### src/rtl/bp_gshare_pkg.sv
// Shared types and constants for the gshare branch predictor.
package bp_gshare_pkg;

    typedef enum logic {
        ST_INIT  = 1'b0,
        ST_READY = 1'b1
    } bp_gshare_state_e;

    // Weakly-not-taken value for a saturating counter of the given width.
    function automatic int unsigned weak_nt_cnt(input int unsigned bits);
        return (32'd1 << (bits - 32'd1)) - 32'd1;
    endfunction

endpackage

### src/rtl/bp_sat_counter.sv
// Width-parametrised saturating up/down counter step (combinational).
module bp_sat_counter #(
    parameter int unsigned width_p = 2
) (
    input  logic [width_p-1:0] cnt_i,
    input  logic               taken_i,
    output logic [width_p-1:0] cnt_o
);

    always_comb begin
        cnt_o = cnt_i;
        if (taken_i) begin
            if (cnt_i != '1) cnt_o = cnt_i + width_p'(1);
        end else begin
            if (cnt_i != '0) cnt_o = cnt_i - width_p'(1);
        end
    end

endmodule

### src/rtl/bp_fe_bp_gshare.sv
// Gshare direction predictor: PC xor global history indexes a BHT of saturating counters.
// Define BP_GSHARE_BYPASS_EN to forward a same-cycle same-index update to the read.
module bp_fe_bp_gshare
    import bp_gshare_pkg::*;
#(
    parameter int unsigned bht_idx_width_p   = 9,
    parameter int unsigned ghist_width_p     = 9,
    parameter int unsigned bp_cnt_sat_bits_p = 2
) (
    input  logic                       clk_i,
    input  logic                       reset_i,
    output logic                       ready_o,
    input  logic                       r_v_i,
    input  logic [bht_idx_width_p-1:0] pc_idx_r_i,
    output logic                       predict_v_o,
    output logic                       predict_o,
    output logic [bht_idx_width_p-1:0] idx_o,
    output logic [ghist_width_p-1:0]   ghist_o,
    input  logic                       w_v_i,
    input  logic [bht_idx_width_p-1:0] idx_w_i,
    input  logic                       taken_i,
    input  logic                       mispredict_i,
    input  logic [ghist_width_p-1:0]   ghist_w_i
);

    localparam int unsigned IdxW   = bht_idx_width_p;
    localparam int unsigned HistW  = ghist_width_p;
    localparam int unsigned CntW   = bp_cnt_sat_bits_p;
    localparam int unsigned BhtEls = 32'd1 << IdxW;
    localparam logic [CntW-1:0] WeakNt = CntW'(weak_nt_cnt(CntW));

    logic [CntW-1:0]  bht_mem [BhtEls];

    bp_gshare_state_e state_q;
    logic [IdxW-1:0]  sweep_q;
    logic             ready_q;
    logic             pred_v_q;
    logic             pred_q;
    logic [IdxW-1:0]  idx_q;
    logic [HistW-1:0] ghist_q, ghist_d;

    logic             is_ready;
    logic             rd_en, wr_en;
    logic [IdxW-1:0]  rd_idx;
    logic [CntW-1:0]  rd_cnt;
    logic [CntW-1:0]  wr_cnt_old, wr_cnt_new;

    assign is_ready = (state_q == ST_READY);
    assign rd_en    = r_v_i & is_ready;
    assign wr_en    = w_v_i & is_ready;
    assign rd_idx   = pc_idx_r_i ^ IdxW'(ghist_q);

    assign wr_cnt_old = bht_mem[idx_w_i];

    bp_sat_counter #(.width_p(CntW)) u_sat_counter (
        .cnt_i   (wr_cnt_old),
        .taken_i (taken_i),
        .cnt_o   (wr_cnt_new)
    );

    always_comb begin
        rd_cnt = bht_mem[rd_idx];
`ifdef BP_GSHARE_BYPASS_EN
        if (wr_en && (idx_w_i == rd_idx)) rd_cnt = wr_cnt_new;
`endif
    end

    // Repair from the resolved snapshot wins over the speculative shift.
    always_comb begin
        ghist_d = ghist_q;
        if (wr_en && mispredict_i) begin
            ghist_d = HistW'({ghist_w_i, taken_i});
        end else if (pred_v_q) begin
            ghist_d = HistW'({ghist_q, pred_q});
        end
    end

    // BHT storage is not reset; the INIT sweep establishes its contents.
    always_ff @(posedge clk_i) begin
        if (state_q == ST_INIT) begin
            bht_mem[sweep_q] <= WeakNt;
        end else if (w_v_i) begin
            bht_mem[idx_w_i] <= wr_cnt_new;
        end
    end

    always_ff @(posedge clk_i or posedge reset_i) begin
        if (reset_i) begin
            state_q <= ST_INIT;
            sweep_q <= '0;
            ready_q <= 1'b0;
        end else begin
            case (state_q)
                ST_INIT: begin
                    sweep_q <= sweep_q + IdxW'(1);
                    if (sweep_q == '1) begin
                        state_q <= ST_READY;
                        ready_q <= 1'b1;
                    end
                end
                default: begin
                    state_q <= ST_READY;
                    ready_q <= 1'b1;
                end
            endcase
        end
    end

    always_ff @(posedge clk_i or posedge reset_i) begin
        if (reset_i) begin
            pred_v_q <= 1'b0;
            pred_q   <= 1'b0;
            idx_q    <= '0;
            ghist_q  <= '0;
        end else begin
            pred_v_q <= rd_en;
            ghist_q  <= ghist_d;
            if (rd_en) begin
                pred_q <= rd_cnt[CntW-1];
                idx_q  <= rd_idx;
            end
        end
    end

    assign ready_o     = ready_q;
    assign predict_v_o = pred_v_q;
    assign predict_o   = pred_q;
    assign idx_o       = idx_q;
    assign ghist_o     = ghist_q;

endmodule

### config.mk
export PLATFORM = asap7
export DESIGN_NAME = bp_fe_bp_gshare
export DESIGN_NICKNAME = d
export VERILOG_FILES = /design/src/rtl/bp_gshare_pkg.sv /design/src/rtl/bp_sat_counter.sv /design/src/rtl/bp_fe_bp_gshare.sv
export SDC_FILE = /design/constraint.sdc
export NUM_CORES = 2
export LEC_CHECK = 0
export BUFFER_PORTS_ARGS = -buffer_cell BUFx2_ASAP7_75t_R
export CAP_MARGIN = 10
export CORE_MARGIN = 2
export CORE_UTILIZATION = 40
export CORNER = BC
export DETAILED_ROUTE_END_ITERATION = 8
export GPL_ROUTABILITY_DRIVEN = 0
export GPL_TIMING_DRIVEN = 0
export HOLD_SLACK_MARGIN = 3.0
export PLACE_DENSITY = 0.67
export SLEW_MARGIN = 20
export SYNTH_ARGS = -nofsm -noshare
export SYNTH_HDL_FRONTEND = slang
export SYNTH_SLANG_ARGS = --single-unit
### constraint.sdc
# times in ps, capacitances in fF
create_clock -name clk_i -period 393 [get_ports clk_i]
set_input_delay 19.65 -clock clk_i [delete_from_list [all_inputs] [get_ports clk_i]]
set_output_delay 19.65 -clock clk_i [all_outputs]
set_load 0.5 [all_outputs]
### asap7_excerpts/config.mk
# Excerpt of asap7/config.mk
# The design's config.mk overrides what is set with ?=.
export DONT_USE_CELLS          = *x1p*_ASAP7* *xp*_ASAP7*
export DONT_USE_CELLS          += SDF* ICG*
export PLACE_DENSITY ?= 0.60
export MIN_ROUTING_LAYER       ?= M2
export MIN_CLK_ROUTING_LAYER   ?= M4
export MAX_ROUTING_LAYER       ?= M7
### asap7_excerpts/tech.lef
# Excerpt of asap7/lef/asap7_tech_1x_201209.lef
LAYER M2
  TYPE ROUTING ;
  DIRECTION HORIZONTAL ;
  WIDTH 0.018 ;
  PITCH 0.045 0.036 ;
END M2
LAYER M3
  TYPE ROUTING ;
  DIRECTION VERTICAL ;
  PITCH 0.036 ;
  WIDTH 0.018 ;
END M3
LAYER M4
  TYPE ROUTING ;
  DIRECTION HORIZONTAL ;
  PITCH 0.048 ;
  WIDTH 0.024 ;
END M4
LAYER M5
  TYPE ROUTING ;
  DIRECTION VERTICAL ;
  PITCH 0.048 ;
  WIDTH 0.024 ;
END M5
LAYER M6
  TYPE ROUTING ;
  DIRECTION HORIZONTAL ;
  PITCH 0.064 ;
  WIDTH 0.032 ;
END M6
LAYER M7
  TYPE ROUTING ;
  DIRECTION VERTICAL ;
  PITCH 0.064 ;
  WIDTH 0.032 ;
  TYPE ROUTING ;
  DIRECTION VERTICAL ;
END M7
# Excerpt of asap7/lef/asap7sc7p5t_28_R_1x_220121a.lef
SITE asap7sc7p5t
  CLASS CORE ;
  SIZE 0.054 BY 0.270 ;
END asap7sc7p5t
### asap7_excerpts/setRC.tcl
# Excerpt of asap7/setRC.tcl
# kohm/um and fF/um, for estimates until the routed wires are extracted.
set_layer_rc -layer M2 -resistance 4.62311E-02 -capacitance 1.84542E-01
set_layer_rc -layer M3 -resistance 3.63251E-02 -capacitance 1.53955E-01
set_layer_rc -layer M4 -resistance 2.03083E-02 -capacitance 1.89434E-01
set_layer_rc -layer M5 -resistance 1.93005E-02 -capacitance 1.71593E-01
set_layer_rc -layer M6 -resistance 1.18619E-02 -capacitance 1.76146E-01
set_layer_rc -layer M7 -resistance 1.25311E-02 -capacitance 1.47030E-01
set_wire_rc -signal -resistance 3.23151E-02 -capacitance 1.73323E-01
set_wire_rc -clock -resistance 5.13971E-02 -capacitance 1.44549E-01
### asap7_excerpts/cells.lib
/* Parts of the Liberty data used for synthesis and timing (excerpt, values as in the source). It
   holds, for a selection of cell families, the type with the most instances after synthesis. Some
   cells of the worst setup path after layout are included. Delay tables are given for some arcs of
   that path. Of an arc's conditions, only those that set its delay on the path are kept. Further
   tables are examples, with their first few index points only. Units and nominal conditions, the
   same in each file, are given once. Everything else is left out. */
/* asap7/lib/NLDM/asap7sc7p5t_INVBUF_RVT_FF_nldm_220122.lib.gz */
library (asap7sc7p5t_INVBUF_RVT_FF_nldm_211120) {
  delay_model : table_lookup;
  capacitive_load_unit (1,ff);
  leakage_power_unit : "1pW";
  time_unit : "1ps";
  voltage_unit : "1V";
  nom_temperature : 0;
  nom_voltage : 0.77;
  operating_conditions (PVT_0P77V_0C) {
    process : 1;
    temperature : 0;
    voltage : 0.77;
  }
  cell (BUFx2_ASAP7_75t_R) {
    area : 0.0729;
    leakage_power () {
      value : 86.9786;
    }
    pin (Y) {
      direction : output;
      function : "A";
    }
    pin (A) {
      direction : input;
      capacitance : 0.577042;
    }
  }
}
/* asap7/lib/NLDM/asap7sc7p5t_OA_RVT_FF_nldm_211120.lib.gz */
library (asap7sc7p5t_OA_RVT_FF_nldm_211120) {
  lu_table_template (delay_template_7x7_x1) {
    variable_1 : input_net_transition;
    variable_2 : total_output_net_capacitance;
  }
  cell (OA21x2_ASAP7_75t_R) {
    area : 0.10206;
    leakage_power () {
      value : 118.393;
    }
    pin (Y) {
      direction : output;
      function : "(A1 * B) + (A2 * B)";
    }
    pin (A1) {
      direction : input;
      capacitance : 0.618357;
    }
    pin (A2) {
      direction : input;
      capacitance : 0.64849;
    }
    pin (B) {
      direction : input;
      capacitance : 0.636321;
    }
  }
  cell (OA221x2_ASAP7_75t_R) {
    area : 0.23328;
    pin (Y) {
      direction : output;
      function : "(A1 * B1 * C) + (A1 * B2 * C) + (A2 * B1 * C) + (A2 * B2 * C)";
      timing () {
        related_pin : "B1";
        timing_sense : positive_unate;
        timing_type : combinational;
        when : "(A1 * !A2 * !B2 * C)";
        cell_fall (delay_template_7x7_x1) {
          index_1 ("5, 10, 20, 40, 80, 160, 320");
          index_2 ("1.44, 2.88, 5.76, 11.52, 23.04, 46.08, 92.16");
          values ( \
            "22.5853, 25.3922, 29.9167, 37.5696, 51.4981, 78.4615, 132.072", \
            "23.6221, 26.4267, 30.9496, 38.6235, 52.5459, 79.5106, 133.122", \
            "25.8283, 28.6245, 33.1456, 40.8036, 54.7937, 81.7555, 135.374", \
            "30.0889, 32.9291, 37.5038, 45.1909, 59.1636, 86.1159, 139.74", \
            "36.9008, 39.8806, 44.6007, 52.492, 66.5568, 93.5769, 147.178", \
            "47.7659, 50.966, 55.9605, 64.044, 78.2938, 105.319, 159.13", \
            "65.204, 68.7737, 74.1716, 82.6618, 97.2648, 124.486, 178.162" \
          );
        }
      }
    }
    pin (A1) {
      direction : input;
      capacitance : 0.961795;
    }
    pin (A2) {
      direction : input;
      capacitance : 1.02501;
    }
    pin (B1) {
      direction : input;
      capacitance : 0.942725;
    }
    pin (B2) {
      direction : input;
      capacitance : 1.00898;
    }
    pin (C) {
      direction : input;
      capacitance : 0.985599;
    }
  }
}
/* asap7/lib/NLDM/asap7sc7p5t_SIMPLE_RVT_FF_nldm_211120.lib.gz */
library (asap7sc7p5t_SIMPLE_RVT_FF_nldm_250407) {
  lu_table_template (delay_template_7x7) {
    variable_1 : input_net_transition;
    variable_2 : total_output_net_capacitance;
  }
  cell (NAND2x1_ASAP7_75t_R) {
    area : 0.08748;
    cell_leakage_power : 73.0228;
    leakage_power () {
      value : 73.0228;
    }
    pin (Y) {
      direction : output;
      function : "(!A) + (!B)";
    }
    pin (A) {
      direction : input;
      capacitance : 1.07898;
    }
    pin (B) {
      direction : input;
      capacitance : 1.08055;
    }
  }
  cell (NAND3x1_ASAP7_75t_R) {
    area : 0.16038;
    pin (Y) {
      direction : output;
      function : "(!A) + (!B) + (!C)";
      timing () {
        related_pin : "B";
        timing_sense : negative_unate;
        timing_type : combinational;
        cell_rise (delay_template_7x7) {
          index_1 ("5, 10, 20, 40, 80, 160, 320");
          index_2 ("0.72, 1.44, 2.88, 5.76, 11.52, 23.04, 46.08");
          values ( \
            "9.29711, 11.3301, 15.2673, 22.9821, 38.251, 68.6799, 129.47", \
            "10.8462, 12.8956, 16.8746, 24.6439, 39.953, 70.4034, 131.218", \
            "13.9325, 16.2046, 20.2144, 28.0145, 43.3992, 73.892, 134.72", \
            "18.5257, 21.4435, 26.4983, 34.9429, 50.3349, 80.8865, 141.761", \
            "25.4199, 29.159, 35.8244, 46.7316, 64.3232, 94.9931, 155.924", \
            "36.1234, 40.9878, 49.5205, 63.8325, 86.8604, 122.878, 184.334", \
            "53.5015, 59.7318, 70.8707, 89.6296, 119.432, 167.035, 240.148" \
          );
        }
      }
    }
    pin (A) {
      direction : input;
      capacitance : 1.42068;
    }
    pin (B) {
      direction : input;
      capacitance : 1.38196;
    }
    pin (C) {
      direction : input;
      capacitance : 1.33341;
    }
  }
}
/* asap7/lib/NLDM/asap7sc7p5t_SEQ_RVT_FF_nldm_220123.lib */
library (asap7sc7p5t_SEQ_RVT_FF_nldm_220123) {
  power_lut_template (passive_power_template_7x1) {
    variable_1 : input_transition_time;
  }
  cell (DFFHQNx1_ASAP7_75t_R) {
    area : 0.2916;
    leakage_power () {
      value : 150.698;
    }
    pin (QN) {
      direction : output;
      function : "IQN";
    }
    pin (CLK) {
      direction : input;
      capacitance : 0.52201;
      internal_power () {
        when : "(!D * !QN)";
        fall_power (passive_power_template_7x1) {
          index_1 ("5, 10");
          values ( \
            "0.729938, 0.724046" \
          );
        }
      }
    }
    pin (D) {
      direction : input;
      capacitance : 0.62135;
    }
    ff (IQN,IQNN) {
      clocked_on : "CLK";
      next_state : "!D";
    }
  }
}
# [After elaboration in Yosys (flattened, before gate mapping)]
# Memory sizes are Yosys's and may differ from the RTL's. A register that Yosys moved wholly into a read port is not among the register bits.
# Cells that the tools add are included.
[word_totals] latchBits=0 inputBits=33 output_inout_bits=21 mem_count=1 romBits=0 ff_bits=30 mem_bits_rw=1024
[classes] n_shift=0 add_sub_neg=3 n_div=0 eq_ne=2 order_cmp=0 n_mul=0 bitwise=3 muxes=16 n_reduce_logical=5
[memory_table] name="bht_mem" words=512 word_bits=2 rd=2 rd_clocked_by_memory_dff=1 wr=1 line_no="bp_fe_bp_gshare.sv:32" text="logic [CntW-1:0] bht_mem [BhtEls];"
[ops] cell="2-to-1 mux 9 bit" count=3
[ops] cell="adder 9 x 1 -> 9 bit (second input constant)" count=1
[ops] cell="equality test 9 bit (second input constant)" count=1
[ops] cell="2-to-1 mux 1 bit" count=9
[ops] cell="XOR 9 bit" count=1
[ops] cell="2-to-1 mux 2 bit" count=4
[ops] cell="nonzero test 2 bit" count=3
[ops] cell="adder 2 x 1 -> 2 bit (second input constant)" count=1
[ops] cell="bitwise AND 1 bit" count=2
[ops] cell="!= test 2 bit (second input constant)" count=1
[ops] cell="OR reduction 2 bit" count=1
[ops] cell="subtractor 2 x 1 -> 2 bit (second input constant)" count=1
[ops] cell="logical AND 1 bit" count=1

# [Depth between registers and ports, before layout]
[logic_depth] depth_word=5 ltp_mapped=17 depth_no_buf=10

# [Modules after synthesis]
# A second synthesis with hierarchy kept.
[hier_totals] cells_unflattened=7362 hier_area_um2=890.984
[modules_own_cells] mod="bp_fe_bp_gshare" area_each_um2=890.663 seq_area_each_um2=310.350 instances=1 cells_per_inst=7359
[modules_own_cells] mod="bp_sat_counter" area_each_um2=0.321 seq_area_each_um2=0.000 instances=1 cells_per_inst=3

# [Worst setup path before layout]
# OpenSTA, ideal clock, no wires.
[synth_path] path_kind="input to register" startpoint="input idx_w_i[2]" endpoint="memory bht_mem[432][1] in the netlist's numbering" stages=17 setup_ps=7.0 n_path_buf=8 t_required_ps=386.0 path_slack_ps=57.2 arrival_time_ps=328.9 cell_sequence="BUFx3 > INVx3 > BUFx3 > BUFx2 > BUFx2 > OA211x2 > OA21x2 > OR4x1 > AO31x2 > OAI21x1 > AOI211x1 > BUFx3 > OA21x2 > BUFx6f > BUFx4f > BUFx3 > OA21x2"
[synth_between] elab_chain_len=5
[synth_lines] item="start, declared" line_no="bp_fe_bp_gshare.sv:20" text="input logic [bht_idx_width_p-1:0] idx_w_i,"
[synth_lines] item="memory read (512 x 2 bit)"
[synth_lines] item="subtractor 2 x 1 -> 2 bit, or another cell as far along" line_no="bp_sat_counter.sv:15" text="if (cnt_i != '0) cnt_o = cnt_i - width_p'(1);"
[synth_lines] item="2-to-1 mux 2 bit, on equally long branches" line_no="bp_sat_counter.sv:15, bp_sat_counter.sv:13"
[synth_lines] item="2-to-1 mux 2 bit" line_no="bp_sat_counter.sv:12" text="if (taken_i) begin"
[synth_lines] item="2-to-1 mux 2 bit (no line)"
[synth_lines] item="end, declared" line_no="bp_fe_bp_gshare.sv:32"
# Parallel ways exist; a longest one is shown, timed or not.

# [Final worst setup path]
[layout_path] startpoint="input idx_w_i[1]" endpoint="memory bht_mem[391][0] in the netlist's numbering"
# Same word-level chain as after synthesis.

# [The excerpt's cells in the synthesized netlist]
[synth_cells_by_type] cell="NAND2x1" count=1716 total_area_um2=150.116
[synth_cells_by_type] cell="OA21x2" count=1648 total_area_um2=168.195
[synth_cells_by_type] cell="DFFHQNx1" count=1024 total_area_um2=298.598
[synth_cells_by_type] cell="BUFx2" count=697 total_area_um2=50.811
[synth_cells_by_type] cell="OA221x2" count=20 total_area_um2=4.666
[synth_cells_by_type] cell="NAND3x1" count=8 total_area_um2=1.283
[synth_cells_by_type] cell="types not in the excerpt (37)" count=3656 total_area_um2=342.892
[synth_cells_by_type] cell="all cells" count=8769 total_area_um2=1016.561

# [Cell delays on the worst setup path of the routed design]
# With extracted wires. A load is pins plus wire; the timer also models wire resistance, so a delay can differ from the table's value at that load.
[layout_path_start] path_kind="input to register" port_arrival_ps=19.6
[layout_arcs] cell="BUFx2" arc="A to Y" edges="fall to fall" wire_delay_in_ps=0.1 input_transition_ps=0.4 load_fF=5.25 arc_delay_ps=16.0 t_out_ps=35.8
[layout_arcs] cell="BUFx2" arc="A to Y" edges="fall to fall" wire_delay_in_ps=2.0 input_transition_ps=18.9 load_fF=12.03 arc_delay_ps=30.5 t_out_ps=68.2
[layout_arcs] cell="BUFx2" arc="A to Y" edges="fall to fall" wire_delay_in_ps=1.2 input_transition_ps=35.2 load_fF=20.88 arc_delay_ps=37.6 t_out_ps=107.1
[layout_arcs] cell="BUFx2" arc="A to Y" edges="fall to fall" wire_delay_in_ps=11.0 input_transition_ps=70.6 load_fF=23.09 arc_delay_ps=50.4 t_out_ps=168.5
[layout_arcs] cell="OA21x2" arc="B to Y" edges="fall to fall" wire_delay_in_ps=11.2 input_transition_ps=75.0 load_fF=1.50 arc_delay_ps=27.3 t_out_ps=207.0
[layout_arcs] cell="OA221x2" arc="B1 to Y" edges="fall to fall" wire_delay_in_ps=0.3 input_transition_ps=9.2 load_fF=1.45 arc_delay_ps=23.4 t_out_ps=230.7
[layout_arcs] cell="OR4x1" arc="C to Y" edges="fall to fall" wire_delay_in_ps=0.3 input_transition_ps=11.0 load_fF=3.56 arc_delay_ps=35.1 t_out_ps=266.0
[layout_arcs] cell="NAND3x1" arc="B to Y" edges="fall to rise" wire_delay_in_ps=1.1 input_transition_ps=26.7 load_fF=3.57 arc_delay_ps=23.9 t_out_ps=291.0
[layout_arcs] cell="AO32x1" arc="B1 to Y" edges="rise to rise" wire_delay_in_ps=1.2 input_transition_ps=31.8 load_fF=2.10 arc_delay_ps=28.2 t_out_ps=320.4
[layout_arcs] cell="AOI211x1" arc="B to Y" edges="rise to fall" wire_delay_in_ps=0.4 input_transition_ps=18.7 load_fF=0.85 arc_delay_ps=10.5 t_out_ps=331.3
[layout_arcs] cell="BUFx3" arc="A to Y" edges="fall to fall" wire_delay_in_ps=0.1 input_transition_ps=19.1 load_fF=17.00 arc_delay_ps=26.0 t_out_ps=357.3
[layout_arcs] cell="MAJx2" arc="C to Y" edges="fall to fall" wire_delay_in_ps=2.5 input_transition_ps=36.1 load_fF=14.21 arc_delay_ps=41.0 t_out_ps=400.9
[layout_arcs] cell="BUFx3" arc="A to Y" edges="fall to fall" wire_delay_in_ps=7.5 input_transition_ps=49.1 load_fF=14.01 arc_delay_ps=32.3 t_out_ps=440.6
[layout_arcs] cell="BUFx3" arc="A to Y" edges="fall to fall" wire_delay_in_ps=6.6 input_transition_ps=35.6 load_fF=9.29 arc_delay_ps=27.0 t_out_ps=474.3
[layout_arcs] cell="OA21x2" arc="A1 to Y" edges="fall to fall" wire_delay_in_ps=2.4 input_transition_ps=22.1 load_fF=0.77 arc_delay_ps=19.5 t_out_ps=496.1
[layout_path_end] arrival_time_ps=496.1 t_required_ps=468.4 path_slack_ps=-27.7

==> flow_metrics.env <==
export IMPL_status="finished with violations"
export IMPL_violations="setup timing"
export IMPL_relSlewSlack_pct=46.3
export IMPL_reg2reg_from="is_ready$_DFF_PP0_"
export IMPL_cts_root_buf="BUFx16f"
export IMPL_path_clk_slew_ps=13
export IMPL_critPathCaptureType="flop"
export IMPL_hold_path_class="in2reg"
export IMPL_die_w_um=54.4
export IMPL_wl_m2_um=13400
export IMPL_reg2reg_slack_ps=-23
export IMPL_cts_made_buffers=56
export IMPL_synthArstFlopShare_pct=2.94
export IMPL_dp_cells=9407
export IMPL_cpPeakStageDelay_ps=50
export IMPL_power_leakage_nw=809
export IMPL_core_um2=2530
export IMPL_critPathLaunchType="input port"
export IMPL_antennaDiodeCount=0
export IMPL_min_from="pc_idx_r_i[6]"
export IMPL_wl_per_cell_um=4.95
export IMPL_die_area_um2=2960
export IMPL_die_height_um=54.4
export IMPL_grt_pass1_wl_um=60900
export IMPL_drt_pass1_iterations=6
export IMPL_reg2regPathDepth=10
export IMPL_synth_top_area_share_pct=29.4
export IMPL_drive_gt1_share_pct=46.1
export IMPL_clkSinkCount=1055
export IMPL_synthFlopType="DFFHQNx1"
export IMPL_synth_seq_area_share_pct=30.5
export IMPL_synth_most_common_cell="NAND2x1"
export IMPL_via_per_inst=10.0
export IMPL_ant_nets=0
export IMPL_drc_errors=0
export IMPL_initial_core_util_pct=40.2
export IMPL_clock_latency_ps=95
export IMPL_fin_hold_ws_ps=19.4
export IMPL_postSynthCellCount=8769
export IMPL_synth_seq_cells=1055
export IMPL_maxSlewViolCount=0
export IMPL_slowest_stage="BUFx2"
export IMPL_hold_violations=0
export IMPL_grt_start_max_net_pins=32
export IMPL_synth_avg_cell_area_um2=0.116
export IMPL_synth_area_um2=1020
export IMPL_dp_hpwl_um=33000
export IMPL_wl_m4_um=9760
export IMPL_rows=186
export IMPL_crit_path_frequent_cell="BUFx2"
export IMPL_skew_ps=17.4
export IMPL_synthTopCellsByArea="DFFHQNx1 29%, OA21x2 17%, NAND2x1 15%"
export IMPL_synth_cell_type_count=43
export IMPL_worst_slew_pin_slew_ps=172
export IMPL_synth_common_cells="1,716 x NAND2x1, 1,648 x OA21x2, 1,024 x DFFHQNx1"
export IMPL_clk_path_buf_depth=3
export IMPL_crit_chain="BUFx2, BUFx2, BUFx2, BUFx2, OA21x2, OA221x2, OR4x1, NAND3x1, AO32x1, AOI211x1, BUFx3, MAJx2, BUFx3, BUFx3, OA21x2"
export IMPL_grt_pass1_vias=77300
export IMPL_worstPathMaxFanout=10
export IMPL_port_buffer_count=48
export IMPL_ir_worst_vdd_mv=5.61
export IMPL_power_total_mw=9.41
export IMPL_fill_cells=12500
export IMPL_finalCriticalPeriod_ps=421
export IMPL_cts_max_level=2
export IMPL_fmaxAchievable_mhz=2380
export IMPL_fin_ws_ps=-27.7
export IMPL_powerDensity_nw_per_um2=8730
export IMPL_crit_type="in2reg"
export IMPL_rsz0062_at_grt="yes"
export IMPL_setup_viol=892
export IMPL_crit_required_ps=468
export IMPL_wl_m3_um=20100
export IMPL_post_route_period_util_pct=107
export IMPL_overflow=0
export IMPL_drtIter0Drc=3319
export IMPL_io_pins=54
export IMPL_cts_tree="built"
export IMPL_area_growth_synth_to_final_pct=6.05
export IMPL_hold_end="predict_o$_DFFE_PP0P_"
export IMPL_routed_wl_um=47700
export IMPL_hold_depth=8
export IMPL_finalNetCount=9054
export IMPL_synth_top_area_cell="DFFHQNx1"
export IMPL_worstPathArrival_ps=496
export IMPL_synth_warnings=1
export IMPL_r2r_end="bht_mem[391][0]$_DFFE_PP_"
export IMPL_maxCapViolations=0
export IMPL_track_usage_pct=18.2
export IMPL_routed_via_count=96500
export IMPL_stdcell_count=9621
## state kept, by name, indices dropped and copies added (netlist names)
signal	count
is_ready	1
bht_mem	1024
predict_v_o	1
predict_o	1
ghist_o	9
sweep_q	9
idx_o	9
ready_o	1
## cells in the final DEF (no fill, tap or decap), types with 45 or more instances in the layout
cell / count
INVx1: 436
AND3x1: 49
BUFx24: 55
DFFHQNx1: 1024
OR2x2: 618
BUFx2: 853
AO21x1: 671
OR3x1: 618
OAI21x1: 104
NOR2x1: 51
AO221x1: 45
NAND2x1: 1707
OA211x2: 667
OA21x2: 1648
OR4x1: 66
AND2x2: 46
BUFx3: 148
## where the power goes
group | switching, mW | internal [mW] | leakage (nW)
Clock | 1.60 | 2.25 | 31.0
Combinational | 1.09 | 0.504 | 646
Sequential | 0 | 3.97 | 132
## metrics by stage
stage | instance area (um2) | setup TNS [ps] | setup WS [ps] | utilization [%]
2_1_floorplan | 1020 | 0 | 57.2 | -
3_3_place_gp | 1040 | -88617 | -114 | 41.1
3_5_place_dp | 1040 | -88109 | -114 | 41.1
4_1_cts | 1080 | -53.5 | -7.33 | 42.6
5_1_grt | 1080 | -71.3 | -7.59 | 42.7
6_report | 1080 | -10930 | -27.7 | 42.7
## critical path: cells and delay by family
family	cells	cell delay [ps]
compound gates	5	109
fa+ha+maj	1	41
buf+inv	7	220
simple gates	2	59
## per-layer routing
metal	part of all wire [%]	GRT usage [%]	up-vias
M1	-	-	30500
M2	28	35.2	50700
M3	42	33.1	12300
M4	20	12.6	2608
M5	8.4	8.84	393
M6	0.83	0.271	18
M7	0.067	0.0817	-
## kinds of logic (layout without fill, tap and decap cells)
kind of cell	count (synthesis)	after routing	synth area share (%)
adder cells (fa/ha/maj)	1	1	0.0129
AND/OR/NAND/NOR	3181	3181	27.5
XOR/XNOR	22	22	0.347
flip-flops	1055	1055	30.5
buffers and inverters	1283	1545	8.21
other	1	31	0.00430
AO/OA/AOI/OAI	3226	3226	33.4
## worst max path at each step
stage	from	end	cells past startpoint
CTS	is_ready$_DFF_PP0_	bht_mem[217][0]$_DFFE_PP_	10
finish	idx_w_i[1]	bht_mem[391][0]$_DFFE_PP_	15
floorplan	idx_w_i[2]	bht_mem[432][1]$_DFFE_PP_	17
global route	is_ready$_DFF_PP0_	bht_mem[180][0]$_DFFE_PP_	10
global placement	idx_w_i[0]	bht_mem[107][1]$_DFFE_PP_	14
detailed placement	idx_w_i[0]	bht_mem[109][1]$_DFFE_PP_	14
## layout make-up
type | instances | area (um2) | area share [%]
clock inverters | 13 | 1.49 | 0.138
repair buffers | 164 | 12.1 | 1.13
inverters | 439 | 19.3 | 1.79
tie cells | 31 | 1.36 | 0.126
flip-flops and latches | 1055 | 310 | 28.8
plain buffers | 844 | 64.3 | 5.97
well taps | 560 | 16.3 | 1.51
clock buffers | 85 | 29.4 | 2.73
multi-input cells | 6430 | 623 | 57.8
## what timing repair did
action | CTS | global route
resized for setup | 5 | 17
hold buffers | 112 | 0
endpoints found under the hold margin | 51 | 0
endpoints found under the setup margin | 710 | 202
setup buffers | 3 | 1
pin swaps | 1 | 1
No activity file was read; power rests on OpenSTA's default activity.
